<file path="config.mk">
export PLATFORM = ihp-sg13g2
export DESIGN_NAME = fetch_prefetch_unit_flat
export DESIGN_NICKNAME = d
export VERILOG_FILES = /design/src/rtl/fetch_prefetch_unit_if.sv /design/src/rtl/fetch_prefetch_unit.sv /design/src/flat_wrapper.sv
export SDC_FILE = /design/constraint.sdc
export NUM_CORES = 1
export LEC_CHECK = 0
export ABC_AREA = 0
export ABC_CLOCK_PERIOD_IN_PS = 2480
export BUFFER_PORTS_ARGS = -buffer_cell sg13g2_buf_2
export CAP_MARGIN = 20
export CORE_ASPECT_RATIO = 1.25
export CORE_MARGIN = 24
export CORE_UTILIZATION = 58
export DETAILED_ROUTE_END_ITERATION = 10
export PLACE_DENSITY = 0.91
export SYNTH_ARGS = -nofsm -noshare
export SYNTH_HDL_FRONTEND = slang
export SYNTH_SLANG_ARGS = --single-unit
</file>
<file path="constraint.sdc">
create_clock -name clk -period 2.48 [get_ports clk]
set_input_delay 0.496 -clock clk [delete_from_list [all_inputs] [get_ports clk]]
set_output_delay 0.496 -clock clk [all_outputs]
set_load 0.02 [all_outputs]
</file>
<file path="src/rtl/fetch_prefetch_unit_if.sv">
// Fetch-unit bus bundle: instruction-memory request/response, redirect, and decode handoff.
// The master modport is the fetch unit; the slave modport is the memory/decode side.
interface fetch_prefetch_unit_if;
    logic        imem_req;
    logic [31:0] imem_addr;
    logic        imem_gnt;
    logic        imem_rvalid;
    logic [31:0] imem_rdata;
    logic        redirect;
    logic [31:0] redirect_pc;
    logic        inst_valid;
    logic        inst_ready;
    logic [31:0] inst;
    logic [31:0] inst_pc;
    logic [31:0] inst_pc4;

    // valid/ready: a transfer happens on a posedge where both are high; imem_req/imem_addr
    // and inst_valid/inst/inst_pc hold steady while waiting for imem_gnt / inst_ready.
    modport master (
        output imem_req, imem_addr, inst_valid, inst, inst_pc, inst_pc4,
        input  imem_gnt, imem_rvalid, imem_rdata, redirect, redirect_pc, inst_ready
    );

    modport slave (
        input  imem_req, imem_addr, inst_valid, inst, inst_pc, inst_pc4,
        output imem_gnt, imem_rvalid, imem_rdata, redirect, redirect_pc, inst_ready
    );
endinterface

</file>
<file path="src/rtl/fetch_prefetch_unit.sv">
// Instruction fetch front end: owns the PC, issues pipelined reads, buffers in-order returns.
// Optional FETCH_PERF_EN adds saturating stall-cycle and flush counters.
module fetch_prefetch_unit #(
    parameter int          DEPTH    = 4,
    parameter logic [31:0] RESET_PC = 32'h0,
    parameter logic [31:0] PC_STEP  = 32'd4
) (
    input  logic clk,
    input  logic rst,
`ifdef FETCH_PERF_EN
    output logic [15:0] perf_stall_cycles,
    output logic [15:0] perf_flush_count,
`endif
    fetch_prefetch_unit_if.master bus
);
    localparam int AW = $clog2(DEPTH);
    typedef logic [AW:0] ptr_t;
    localparam ptr_t PTR_ONE   = ptr_t'(1);
    localparam ptr_t PTR_DEPTH = ptr_t'(DEPTH);

    logic [31:0] slot_pc   [DEPTH];
    logic [31:0] slot_data [DEPTH];

    // Slots between fill_ptr and alloc_ptr are in flight; between head_ptr and fill_ptr are filled.
    ptr_t        alloc_ptr, fill_ptr, head_ptr;
    ptr_t        alloc_count, unfilled_count;
    ptr_t        drop_cnt;
    logic [31:0] fetch_pc;
    logic [AW-1:0] alloc_idx, fill_idx, head_idx;
    logic        issue, fill, deq, head_filled, q_empty;
    logic        unused_pc_bits;

    assign alloc_idx      = alloc_ptr[AW-1:0];
    assign fill_idx       = fill_ptr[AW-1:0];
    assign head_idx       = head_ptr[AW-1:0];
    assign alloc_count    = alloc_ptr - head_ptr;
    assign unfilled_count = alloc_ptr - fill_ptr;
    assign q_empty        = (alloc_ptr == head_ptr);
    assign head_filled    = (fill_ptr != head_ptr);
    assign unused_pc_bits = &{1'b0, bus.redirect_pc[1:0]};

    assign bus.imem_req  = !rst && !bus.redirect && (alloc_count < PTR_DEPTH) && (drop_cnt == '0);
    assign bus.imem_addr = fetch_pc;
    assign issue         = bus.imem_req && bus.imem_gnt;
    assign fill          = bus.imem_rvalid && (drop_cnt == '0) && (unfilled_count != '0);

    assign bus.inst_valid = head_filled && !bus.redirect;
    assign bus.inst       = head_filled ? slot_data[head_idx] : 32'h0;
    assign bus.inst_pc    = q_empty ? RESET_PC : slot_pc[head_idx];
    assign bus.inst_pc4   = bus.inst_pc + PC_STEP;
    assign deq            = bus.inst_valid && bus.inst_ready;

    always_ff @(posedge clk or posedge rst) begin
        if (rst) begin
            alloc_ptr <= '0;
            fill_ptr  <= '0;
            head_ptr  <= '0;
            drop_cnt  <= '0;
            fetch_pc  <= RESET_PC;
        end else if (bus.redirect) begin
            // Everything still in flight becomes wrong-path; a return this cycle is already gone.
            alloc_ptr <= '0;
            fill_ptr  <= '0;
            head_ptr  <= '0;
            drop_cnt  <= drop_cnt + unfilled_count
                         - ptr_t'(bus.imem_rvalid && ((drop_cnt != '0) || (unfilled_count != '0)));
            fetch_pc  <= {bus.redirect_pc[31:2], 2'b00};
        end else begin
            if (issue) begin
                alloc_ptr <= alloc_ptr + PTR_ONE;
                fetch_pc  <= fetch_pc + PC_STEP;
            end
            if (fill) begin
                fill_ptr <= fill_ptr + PTR_ONE;
            end
            if (deq) begin
                head_ptr <= head_ptr + PTR_ONE;
            end
            if (bus.imem_rvalid && (drop_cnt != '0)) begin
                drop_cnt <= drop_cnt - PTR_ONE;
            end
        end
    end

    always_ff @(posedge clk) begin
        if (issue) begin
            slot_pc[alloc_idx] <= fetch_pc;
        end
        if (fill) begin
            slot_data[fill_idx] <= bus.imem_rdata;
        end
    end

`ifdef FETCH_PERF_EN
    always_ff @(posedge clk or posedge rst) begin
        if (rst) begin
            perf_stall_cycles <= 16'h0;
            perf_flush_count  <= 16'h0;
        end else begin
            if (!bus.inst_valid && (perf_stall_cycles != 16'hFFFF)) begin
                perf_stall_cycles <= perf_stall_cycles + 16'd1;
            end
            if (bus.redirect && (perf_flush_count != 16'hFFFF)) begin
                perf_flush_count <= perf_flush_count + 16'd1;
            end
        end
    end
`endif
endmodule

</file>
<file path="src/flat_wrapper.sv">
// flat-port wrapper written by rule: the top's interface ports become plain ports
module fetch_prefetch_unit_flat 
#(
    parameter int          DEPTH    = 4,
    parameter logic [31:0] RESET_PC = 32'h0,
    parameter logic [31:0] PC_STEP  = 32'd4
)
  (clk, rst, bus_imem_req, bus_imem_addr, bus_inst_valid, bus_inst, bus_inst_pc, bus_inst_pc4, bus_imem_gnt, bus_imem_rvalid, bus_imem_rdata, bus_redirect, bus_redirect_pc, bus_inst_ready);
  fetch_prefetch_unit_if bus_i ();
  input  logic clk;
  input  logic rst;
  output wire logic [$bits(bus_i.imem_req)-1:0] bus_imem_req;
  output wire logic [$bits(bus_i.imem_addr)-1:0] bus_imem_addr;
  output wire logic [$bits(bus_i.inst_valid)-1:0] bus_inst_valid;
  output wire logic [$bits(bus_i.inst)-1:0] bus_inst;
  output wire logic [$bits(bus_i.inst_pc)-1:0] bus_inst_pc;
  output wire logic [$bits(bus_i.inst_pc4)-1:0] bus_inst_pc4;
  input wire logic [$bits(bus_i.imem_gnt)-1:0] bus_imem_gnt;
  input wire logic [$bits(bus_i.imem_rvalid)-1:0] bus_imem_rvalid;
  input wire logic [$bits(bus_i.imem_rdata)-1:0] bus_imem_rdata;
  input wire logic [$bits(bus_i.redirect)-1:0] bus_redirect;
  input wire logic [$bits(bus_i.redirect_pc)-1:0] bus_redirect_pc;
  input wire logic [$bits(bus_i.inst_ready)-1:0] bus_inst_ready;
  assign bus_imem_req = bus_i.imem_req;
  assign bus_imem_addr = bus_i.imem_addr;
  assign bus_inst_valid = bus_i.inst_valid;
  assign bus_inst = bus_i.inst;
  assign bus_inst_pc = bus_i.inst_pc;
  assign bus_inst_pc4 = bus_i.inst_pc4;
  assign bus_i.imem_gnt = bus_imem_gnt;
  assign bus_i.imem_rvalid = bus_imem_rvalid;
  assign bus_i.imem_rdata = bus_imem_rdata;
  assign bus_i.redirect = bus_redirect;
  assign bus_i.redirect_pc = bus_redirect_pc;
  assign bus_i.inst_ready = bus_inst_ready;
  fetch_prefetch_unit #(.DEPTH(DEPTH), .RESET_PC(RESET_PC), .PC_STEP(PC_STEP)) u_core (.clk(clk), .rst(rst), .bus(bus_i));
endmodule
</file>
Word-level counts from Yosys, hierarchy flattened
Memory sizes are Yosys's and may differ from the RTL's.
Index checks and enable logic that the tools add are counted.
W data, S select, Z words.
Cells by class
  $add $sub $neg: 10
  magnitude comparators: 1
  equal/unequal tests: 2
  multiplexer cells: 16
  reductions and logical operators: 20
Operators with widths (number)
  $mux W32: 4
  $add A32 B3 Y32 const B: 2
  $mux W3: 8
  $logic_and A1 B1 Y1: 10
  $add A3 B1 Y3 const B: 3
  $reduce_bool A2 Y1: 4
  $reduce_bool A3 Y1: 2
  $sub A3 B3 Y3: 2
  $mux W1: 4
  $add A3 B3 Y3: 1
  $eq A3 B3 Y1: 1
  $logic_not A3 Y1: 1
  $lt A3 B3 Y1 const B: 1
  $ne A3 B3 Y1: 1
  $sub A3 B1 Y3: 1
  $sub A3 B1 Y3 const B: 1
  $logic_not A1 Y1: 2
  $logic_or A1 B1 Y1: 1
Storage, ports and cells
  register bits: 44
  memory bits (writable): 256
  input port bits: 70
  word-level logic and storage cells: 56
  memories kept: 2
Memories
  u_core.slot_data: depth 4, width 32, read ports 1, clocked after memory_dff 0, wr ports 1, line fetch_prefetch_unit.sv:22  | logic [31:0] slot_data [DEPTH];
  u_core.slot_pc: depth 4, width 32, read ports 1, clocked after memory_dff 0, wr ports 1, line fetch_prefetch_unit.sv:21  | logic [31:0] slot_pc [DEPTH];

Longest topological paths before layout
Gate-level depths: netlist of the first run.
  depth after elaboration: 7
  gate-level depth with buffers: 13

Worst setup path before layout of the first run
OpenSTA, ideal clock, no wires.
  path type: register to output
  start point: register u_core.head_ptr[0]
  end point: output bus_inst_pc4[31]
  data arrival time: 1.581 ns
  data required time: 1.984 ns
  path slack: 0.403 ns
  cell stages (with the launch flop): 12
  path buffers: 5
  path through: dfrbpq_1 > buf_16 > buf_16 > buf_8 > buf_4 > mux4_1 > and2_1 > buf_1 > nand3_1 > nor3_1 > nand3_1 > xnor2_1
On the way
  cells in the longest elaborated chain, start to end: 3
  elaborated cells on any way between the ends: 4
  those cells by class: 1 x add/sub; 1 x eq/ne; 1 x mux; 1 x memory
Ends and longest elaborated chain
  start: declaration: line fetch_prefetch_unit.sv:25  | ptr_t alloc_ptr, fill_ptr, head_ptr;
  start signal: assignment: line fetch_prefetch_unit.sv:77  | head_ptr <= head_ptr + PTR_ONE;
  $mem_v2 Z4 W32 / $eq A3 B3 Y1 (equally long branches)
  $mux W32 (*): line fetch_prefetch_unit.sv:49  | assign bus.inst_pc = q_empty ? RESET_PC : slot_pc[head_idx];
  net bus_inst_pc[27]: line flat_wrapper.sv:16  | output wire logic [$bits(bus_i.inst_pc)-1:0] bus_inst_pc;
  $add A32 B3 Y32 (*): line fetch_prefetch_unit.sv:50  | assign bus.inst_pc4 = bus.inst_pc + PC_STEP;
  end: declaration: line flat_wrapper.sv:17  | output wire logic [$bits(bus_i.inst_pc4)-1:0] bus_inst_pc4;
The timed path passes the listed nets; every way through them passes the cells marked *.

Worst setup path in the final report of the first run
  start point: register u_core.head_ptr[0]
  end point: output bus_inst_pc4[20]
On the way
  cells in the longest elaborated chain, start to end: 3
  elaborated cells on any way between the ends: 4
  those cells by class: 1 x add/sub; 1 x eq/ne; 1 x mux; 1 x memory
Ends and longest elaborated chain (line)
  $mem_v2 Z4 W32 / $eq A3 B3 Y1 (equally long branches)
  $mux W32 (*): fetch_prefetch_unit.sv:49
  $add A32 B3 Y32 (*): fetch_prefetch_unit.sv:50
Mark *: on every way between the ends. The rest lies on a longest branch, timed or not.

==> results.tsv, run 1 <==
stage	metric	value	unit
sta	relSlewSlack	78.5	%
floorplan	chipWidth	239	um
status	outcome	finished with violations	
route	ant_nets	0	
status	failed_checks	setup timing	
floorplan	std_cell_rows	62	
sta	drv_fanout	0	
synthesis	synthCells	1164	
layout	drive_above_1_share	17.1	%
sta	slew_violations	0	
floorplan	die_area	68300	um^2
route	drt_iter0_drc	667	
synthesis	synth_largest_area_cell	dfrbpq_1	
global_routing	overflow	0	
clock_tree	clkLatencyLatePin	310	ps
synthesis	ys_seq_area_share	53.9	%
sta	setup_viol	4	
route	wl_metal2	30200	um
floorplan	die-height	286	um
clock_tree	hold_buffers	0	
sta	hold_slack	285	ps
placed_design	place_ws	87.7	ps
min_path	hold_path_class	flop to flop	
route	wl_metal3	22100	um
synthesis	yosysTopAreaCellShare	53.9	%
sta	finClkSkew	12.0	ps
min_path	min_delay_path_depth	2	
clock_tree	cts_tree	built	
job	drv_cap	0	
sta	min_period	2520	ps
synthesis	syn_area	26300	um^2
power_and_ir_drop	power_density	382	nW/um^2
sta	timing.final.crit_share	102	%
sta	worstMarginPinSlew	539	ps
critical_path	crit-reg2reg-launch	u_core.head_ptr[1]	
route	drtPass1Iterations	5	
synthesis	avgSynthCellArea	22.6	um^2
placed_design	placed_cell_area	29900	um^2
power_and_ir_drop	ir_worst_vdd	9190	uV
synthesis	yosys-top-cells-area	dfrbpq_1 (54%), mux2_1 (17%), mux4_1 (9.0%), and2_1 (2.7%), xnor2_1 (2.1%)	
floorplan	core	44700	um^2
global_routing	grt_pass1_vias	10700	
clock_tree	clock-sinks	290	
floorplan	initial_core_util	59.0	%
floorplan	ios	200	
synthesis	ys_types	37	
placed_design	routabilityCongestion	0.590	
synthesis	yosysWarningCount	1	
clock_tree	numCtsBuffers	46	
clock_tree	cts_buffer_depth	3	
synthesis	synth-seq-cells	290	
critical_path	worstSetupStartpointType	flop	
route	routed_wl	54600	um
critical_path	cp.required	1980	ps
sta	rsz0062_at_grt	yes	
clock_tree	htreeDepth	3	
layout	diodes	0	
route	drc	0	
layout	syn2layout_area_growth	22.8	%
placed_design	dpl.hpwl	40700	um
sta	max_freq	397	MHz
critical_path	crit_fanout	8	
placed_design	dp_cells	1614	
critical_path	critPathKind	flop to output port	
synthesis	synth_most_common_cell	dfrbpq_1	
route	post_drt_wl_per_cell	32.2	um
sta	finalHoldViolations	0	
clock_tree	cts-root-buf	buf_8	
route	via_count	10400	
sta	worst_slack	-41.7	ps
layout	stdcell_count	1697	
synthesis	synthTopCellsByCount	dfrbpq_1 (290), mux2_1 (241), and2_1 (79)	
global_routing	globalRouteTotalUtil	10.2	%
layout	fillCellCount	1703	
clock_tree	clkTransAtPathRegs	30	ps
global_routing	antenna_found_initial	0	
critical_path	end_kind	output port	
critical_path	r2r_end	u_core.slot_pc[1][20]	
min_path	hp-start	u_core.slot_pc[2][17]	
route	vias_per_cell	6.12	
power_and_ir_drop	p_leak	1.03	uW
floorplan	tapCellCount	0	
global_routing	grt_first_pass_wirelength	81500	um
layout	nets	1765	
synthesis	synth_flop_cell	dfrbpq_1	
global_routing	grt_max_degree	9	
min_path	hold_end	u_core.slot_pc[2][17]	
route	metal4_length	2270	um
critical_path	arrival	2030	ps
layout	post-route-cell-area	32300	um^2
placed_design	portBuffers	191	
critical_path	ff2ff_setup_slack	220	ps
critical_path	reg2reg_depth	12	
-- metal layers --
layer	up-vias	global-route usage [%]	share of wire [%]
Metal1	5206	-	-
Metal2	4843	27.3	55
Metal3	332	14.7	40
Metal4	0	0.468	4.2
Metal5	-	0	0
-- worst max-delay path, cell delays in order (launching register included) --
cell      delay (ps)
dfrbpq_2         200
buf_16            90
mux4_1           240
and2_2           140
nand4_1          100
buf_2            120
nor4_2           180
buf_8            130
buf_1             80
nand2_2           80
nor3_2            90
mux2_1           180
buf_2            100
-- final cells by class --
type | count | area, um^2 | share of cell area [%]
Sequential cell | 290 | 14200 | 43.9
Timing Repair Buffer | 350 | 3200 | 9.88
Clock buffer | 50 | 2070 | 6.41
Tie cell | 254 | 1840 | 5.70
Inverter | 24 | 131 | 0.404
Multi-Input combinational cell | 729 | 10900 | 33.7
-- kinds of logic (layout without fill, tap and decap cells) --
logic type | count (synthesis) | count (layout) | share of synthesized area (%)
AOI/OAI and AO/OA | 81 | 81 | 2.93
xor gates and xnor gates | 52 | 52 | 2.87
buffers and inverters | 143 | 424 | 4.73
DFF | 290 | 290 | 53.9
muxes | 303 | 303 | 25.6
other | 2 | 254 | 0.0551
and+or+nand+nor | 293 | 293 | 9.89
-- stage by stage --
| stage | TNS (ps) | util (%) | power [uW] |
|---|---|---|---|
| after floorplan | 0 | - | 7930 |
| after global placement | 0 | 66.9 | 8210 |
| after detailed placement | 0 | 66.9 | 8270 |
| after CTS | -3.65 | 72.2 | 12300 |
| after global routing | -2170 | 72.4 | 12600 |
| final | -112 | 72.4 | 12400 |
-- placed cells by master (no fill, tap or decap), drive strengths merged --
master  synthesis  layout
nand2b          7       7
or4             2       2
mux4           62      62
inv            24      24
dfrbpq        290     290
nor3           18      18
and3            4       4
nor2           38      38
a22oi          13      13
nand3b          2       2
a21oi          17      17
or2             6       6
tiehi           1     248
and2           79      79
nand3          26      26
nor2b          20      20
tielo           1       6
nor4            2       2
nand2          66      66
a221oi          2       2
xnor2          39      39
and4            4       4
or3             2       2
mux2          241     241
xor2           13      13
buf           119     400
nand4          17      17
a21o            1       1
o21ai          48      48
-- power breakdown --
group | total [uW] | internal, uW | switching, uW
Sequential | 7100 | 6900 | 198
Clock | 4030 | 2660 | 1370
Combinational | 1230 | 641 | 585
-- worst max-delay path by stage --
stage	startpoint	endpoint	slack, ps	cells past startpoint
floorplan	u_core.head_ptr[0]	bus_inst_pc4[31]	400	11
global placement	u_core.head_ptr[1]	bus_inst_pc4[28]	110	11
detailed placement	u_core.head_ptr[1]	bus_inst_pc4[28]	90	11
CTS	u_core.head_ptr[0]	bus_inst_pc4[29]	-4	12
global route	u_core.head_ptr[0]	bus_inst_pc4[29]	-220	13
finish	u_core.head_ptr[0]	bus_inst_pc4[20]	-40	12
-- registers in the layout (all words and copies together) (netlist names) --
name	count
u_core.slot_data	128
u_core.slot_pc	120
u_core.bus.imem_addr	30
u_core.alloc_ptr	3
u_core.drop_cnt	3
u_core.fill_ptr	3
u_core.head_ptr	3
-- repair_timing --
action	CTS	global route
endpoints found under the setup margin	32	19
pin swaps	10	4
endpoints found under the hold margin	0	0
setup buffers	22	11
resized for setup	22	3
Power figures use the tool's default switching activity.
==> run 2: changes to the inputs <==
--- a/config.mk
+++ b/config.mk
@@ -13,7 +13,7 @@
 export CORE_MARGIN = 24
 export CORE_UTILIZATION = 58
 export DETAILED_ROUTE_END_ITERATION = 10
-export PLACE_DENSITY = 0.91
+export PLACE_DENSITY_LB_ADDON = 0.3
 export SYNTH_ARGS = -nofsm -noshare
 export SYNTH_HDL_FRONTEND = slang
 export SYNTH_SLANG_ARGS = --single-unit
==> results.tsv, run 2 (synthesis results as in run 1) <==
stage	metric	value	unit
critical_path	critPathKind	flop to output port	
route	drtPass1Iterations	4	
floorplan	die_area	68300	um^2
clock_tree	cts-root-buf	buf_8	
floorplan	die-height	286	um
layout	final_common_cell	dfrbpq_1	
power_and_ir_drop	switching_share	17.3	%
power_and_ir_drop	p_int	10200	uW
power_and_ir_drop	power_density	383	nW/um^2
route	drt_iter0_drc	480	
route	vias_per_cell	5.87	
power_and_ir_drop	combPwrFrac	9.8	%
floorplan	tapCellCount	0	
sta	drv_fanout	0	
sta	finalHoldViolations	0	
status	outcome	finished with violations	
sta	setup-tns-final	-70.8	ps
clock_tree	clkLatencyLatePin	310	ps
global_routing	grt.busiest_layer	Metal2	
sta	max_freq	398	MHz
route	post_drt_wl_per_cell	29.6	um
layout	largest_register	u_core.slot_data	
placed_design	dpl.hpwl	38200	um
sta	finClkSkew	7.87	ps
layout	largest_register_ffs	128	
floorplan	core	44700	um^2
critical_path	startpoint	u_core.head_ptr[0]	
sta	timing.final.crit_share	101	%
placed_design	placed_cell_area	29800	um^2
placed_design	portBuffers	191	
clock_tree	clock-sinks	290	
global_routing	grt_first_pass_wirelength	76400	um
placed_design	routabilityCongestion	0.578	
clock_tree	cts_tree	built	
power_and_ir_drop	clock_power_share	32.8	%
global_routing	grt_pass1_vias	10600	
route	wl_metal2	27300	um
sta	rsz0062_at_grt	yes	
clock_tree	htreeDepth	3	
min_path	hold_path_class	flop to flop	
sta	slew_violations	0	
sta	relSlewSlack	79.9	%
job	drv_cap	0	
floorplan	initial_core_util	59.0	%
floorplan	std_cell_rows	62	
layout	syn2layout_area_growth	22.3	%
sta	worstMarginPinSlew	503	ps
critical_path	crit-reg2reg-launch	u_core.head_ptr[0]	
power_and_ir_drop	p_leak	1.00	uW
status	failed_checks	setup timing	
sta	worst_slack	-31.6	ps
sta	setup_viol	3	
critical_path	worstSetupStartpointType	flop	
layout	final_cell_mix	dfrbpq_1 (288), tiehi (248), mux2_1 (241), buf_2 (209), buf_1 (120)	
route	ant_nets	0	
route	routed_wl	50000	um
sta	min_period	2510	ps
power_and_ir_drop	ir_worst_vdd	4140	uV
layout	nets	1756	
global_routing	globalRouteTotalUtil	9.55	%
global_routing	use_metal2	24.4	%
clock_tree	cts_buffer_depth	3	
floorplan	chipWidth	239	um
clock_tree	clkTransAtPathRegs	30	ps
global_routing	use_metal4	0	%
critical_path	crit_fanout	7	
critical_path	arrival	2020	ps
min_path	hp-start	u_core.slot_pc[2][8]	
global_routing	antenna_found_initial	0	
min_path	min_delay_path_depth	2	
layout	diodes	0	
power_and_ir_drop	p_seq_share	57.4	%
power_and_ir_drop	p_switching	2130	uW
global_routing	grtUsagemetal3	14.8	%
route	via_count	9915	
critical_path	end_kind	output port	
critical_path	reg2reg_depth	11	
layout	drive_above_1_share	17.1	%
route	drc	0	
route	metal4_length	853	um
critical_path	cp.required	1980	ps
route	wl_metal3	21800	um
global_routing	overflow	0	
floorplan	ios	200	
layout	post-route-cell-area	32200	um^2
clock_tree	numCtsBuffers	46	
global_routing	grt_max_degree	9	
[run 2: changes by cell type in the layout (fill, tap and decap cells not counted)]
cell,previous run,this run
buf_1,124,120
buf_8,17,14
buf_2,211,209
buf_16,44,43
buf_4,4,5
nand2_1,65,64
nand2_2,1,2
nor3_1,13,12
nor3_2,5,6
[run 2: power by group through the flow]
stage / Combinational [uW] / Clock, uW / Sequential [uW]
2_1_floorplan: 863 / 0 / 7070
3_3_place_gp: 1120 / 0 / 7110
3_5_place_dp: 1140 / 0 / 7130
4_1_cts: 1200 / 4070 / 7080
5_1_grt: 1320 / 4240 / 7110
6_report: 1210 / 4040 / 7070
[run 2: final timing paths]
| check | endpoint | slack [ps] |
|---|---|---|
| worst max-delay path | bus_inst_pc4[20] | -30 |
| worst min-delay path | u_core.slot_pc[2][8] | 290 |
| worst max register to register | u_core.bus.imem_addr[30] | 180 |
| worst min register to register | u_core.slot_pc[2][8] | 290 |
| max in group asynchronous | u_core.bus.imem_addr[23] | 1370 |
| min in group asynchronous | u_core.bus.imem_addr[17] | 570 |
[run 2: timing repair]
action,4_1_cts,5_1_grt
resized for setup,16,8
pin swaps,9,10
endpoints found under the setup margin,17,22
gates cloned,0,0
setup buffers,21,5
hold buffers,0,0
[run 2: final cells by class]
class / count / area [um^2]
inverter: 24 / 131
fill: 1869 / 12400
sequential: 290 / 14200
multi-input combinational: 729 / 10900
tie: 254 / 1840
clock buffer: 50 / 2070
timing repair buffer: 341 / 3050
[run 2: critical path, stage by stage (launching register included)]
cell      delay (ps)
dfrbpq_2         190
buf_8             90
buf_16            90
mux4_1           240
and2_1           140
nand3_1          120
nor4_2           150
buf_4            160
buf_1             80
nand2_2           80
nor3_2           100
mux2_1           180
buf_2            100
[run 2: through the flow]
| step | total power, uW | cells | hold slack [ps] | setup WS [ps] | utilization (%) |
|---|---|---|---|---|---|
| after floorplan | 7930 | 1416 | 262 | 403 | - |
| after global placement | 8230 | 1612 | 278 | 61.3 | 66.8 |
| after detailed placement | 8270 | 1612 | 285 | 33.5 | 66.8 |
| after CTS | 12300 | 1683 | 292 | -45.3 | 72.0 |
| after global routing | 12700 | 1688 | 306 | -196 | 72.1 |
| final | 12300 | 1688 | 291 | -31.6 | 72.1 |
[run 2: metal layers]
metal / vias to the layer above / part of all wire, %
Metal5: - / 0
Metal4: 0 / 1.7
Metal3: 170 / 44
Metal2: 4572 / 55
Metal1: 5173 / -
==> run 3: changes to the inputs <==
--- a/config.mk
+++ b/config.mk
@@ -14,6 +14,7 @@
 export CORE_UTILIZATION = 58
 export DETAILED_ROUTE_END_ITERATION = 10
 export PLACE_DENSITY_LB_ADDON = 0.3
+export RECOVER_POWER = 25
 export SYNTH_ARGS = -nofsm -noshare
 export SYNTH_HDL_FRONTEND = slang
 export SYNTH_SLANG_ARGS = --single-unit
==> results.tsv, run 3 (synthesis results as in run 1) <==
stage	metric	value	unit
sta	worst_slack	-29.5	ps
route	drc	0	
layout	syn2layout_area_growth	22.1	%
job	drv_cap	0	
route	vias_per_cell	5.88	
sta	rsz0062_at_grt	yes	
sta	setup-tns-final	-67.1	ps
clock_tree	numCtsBuffers	46	
clock_tree	htreeDepth	3	
placed_design	portBuffers	191	
global_routing	overflow	0	
route	ant_nets	0	
critical_path	arrival	2010	ps
global_routing	grt_max_degree	9	
layout	largest_register_ffs	128	
route	drtPass1Iterations	5	
layout	nets	1756	
global_routing	antenna_found_initial	0	
sta	drv_fanout	0	
floorplan	ios	200	
clock_tree	cts_buffer_depth	3	
layout	fillCellCount	1888	
critical_path	end_kind	output port	
route	routed_wl	50000	um
floorplan	chipWidth	239	um
sta	slew_violations	0	
clock_tree	clock-sinks	290	
placed_design	place_ws	33.5	ps
clock_tree	cts-root-buf	buf_8	
route	post_drt_wl_per_cell	29.6	um
layout	post-route-cell-area	32200	um^2
min_path	hold_path_class	flop to flop	
min_path	hp-start	u_core.slot_pc[2][19]	
power_and_ir_drop	ir_worst_vdd	4150	uV
critical_path	critPathKind	flop to output port	
global_routing	globalRouteTotalUtil	9.55	%
clock_tree	clkLatencyLatePin	310	ps
clock_tree	clkTransAtPathRegs	30	ps
critical_path	crit_fanout	7	
sta	min_period	2510	ps
power_and_ir_drop	p_leak	1.00	uW
sta	timing.final.crit_share	101	%
status	outcome	finished with violations	
floorplan	die_area	68300	um^2
critical_path	cp.required	1980	ps
layout	fin_util	72.0	%
floorplan	core	44700	um^2
floorplan	tapCellCount	0	
sta	setup_viol	3	
sta	finalHoldViolations	0	
route	via_count	9932	
floorplan	std_cell_rows	62	
power_and_ir_drop	power_density	383	nW/um^2
sta	relSlewSlack	79.9	%
sta	worstMarginPinSlew	503	ps
global_routing	grt_pass1_vias	10600	
sta	hold_slack	289	ps
layout	diodes	0	
status	failed_checks	setup timing	
floorplan	initial_core_util	59.0	%
placed_design	dpl.hpwl	38200	um
layout	final_cell_mix	dfrbpq_1 (288), tiehi (248), mux2_1 (241), buf_2 (177), buf_1 (152)	
global_routing	grt_first_pass_wirelength	76400	um
clock_tree	cts_tree	built	
placed_design	routabilityCongestion	0.578	
layout	final_common_cell	dfrbpq_1	
critical_path	worstSetupStartpointType	flop	
layout	largest_register	u_core.slot_data	
placed_design	placed_cell_area	29800	um^2
clock_tree	hold_buffers	0	
sta	finClkSkew	7.54	ps
critical_path	startpoint	u_core.head_ptr[0]	
critical_path	crit-reg2reg-launch	u_core.head_ptr[0]	
floorplan	die-height	286	um
sta	max_freq	398	MHz
route	drt_iter0_drc	480	
layout	drive_above_1_share	15.2	%
-- run 3: final cells by class --
class / count / area (um^2) / area share, %
timing repair buffer: 341 / 2990 / 9.30
sequential: 290 / 14200 / 44.2
inverter: 24 / 131 / 0.406
multi-input combinational: 729 / 10900 / 33.9
tie: 254 / 1840 / 5.73
clock buffer: 50 / 2070 / 6.44
-- run 3: critical path, stage by stage, from the launching register on --
cell and delay, ps:
dfrbpq_2 190, buf_8 90, buf_16 90, mux4_1 250
and2_1 140, nand3_1 120, nor4_2 150, buf_4 160
buf_1 90, nand2_2 80, nor3_2 100, mux2_1 180
buf_2 100
-- run 3: final timing paths --
kind,cells past startpoint,endpoint,slack (ps)
setup / recovery,12,bus_inst_pc4[20],-30
hold / removal,2,u_core.slot_pc[2][19],290
setup reg to reg,11,u_core.bus.imem_addr[30],60
hold reg to reg,2,u_core.slot_pc[2][19],290
max in group asynchronous,4,u_core.bus.imem_addr[23],1330
min in group asynchronous,2,u_core.bus.imem_addr[17],600
-- run 3: where the power goes --
part | switching, uW | total (uW) | internal [uW]
Sequential | 176 | 7070 | 6900
Combinational | 574 | 1200 | 630
Clock | 1380 | 4040 | 2660
Total | 2130 | 12300 | 10200
-- run 3: what timing repair did --
action	in CTS	in global routing
resized for setup	16	8
pin swaps	9	10
setup endpoints to repair	17	22
setup buffers	21	5
-- run 3: routing by layer --
layer,part of all wire (%),global-route usage [%],up-vias,wire (um)
Metal2,55,24.4,4605,27500
Metal4,1.4,0,2,696
Metal1,-,-,5173,-
Metal3,44,14.8,152,21800
Metal5,0.018,0,-,9
-- run 3: stage by stage --
step | total power [uW] | std cells
2_1_floorplan | 7930 | 1416
3_3_place_gp | 8230 | 1612
5_1_grt | 12700 | 1688
3_5_place_dp | 8270 | 1612
6_report | 12300 | 1688
4_1_cts | 12300 | 1683
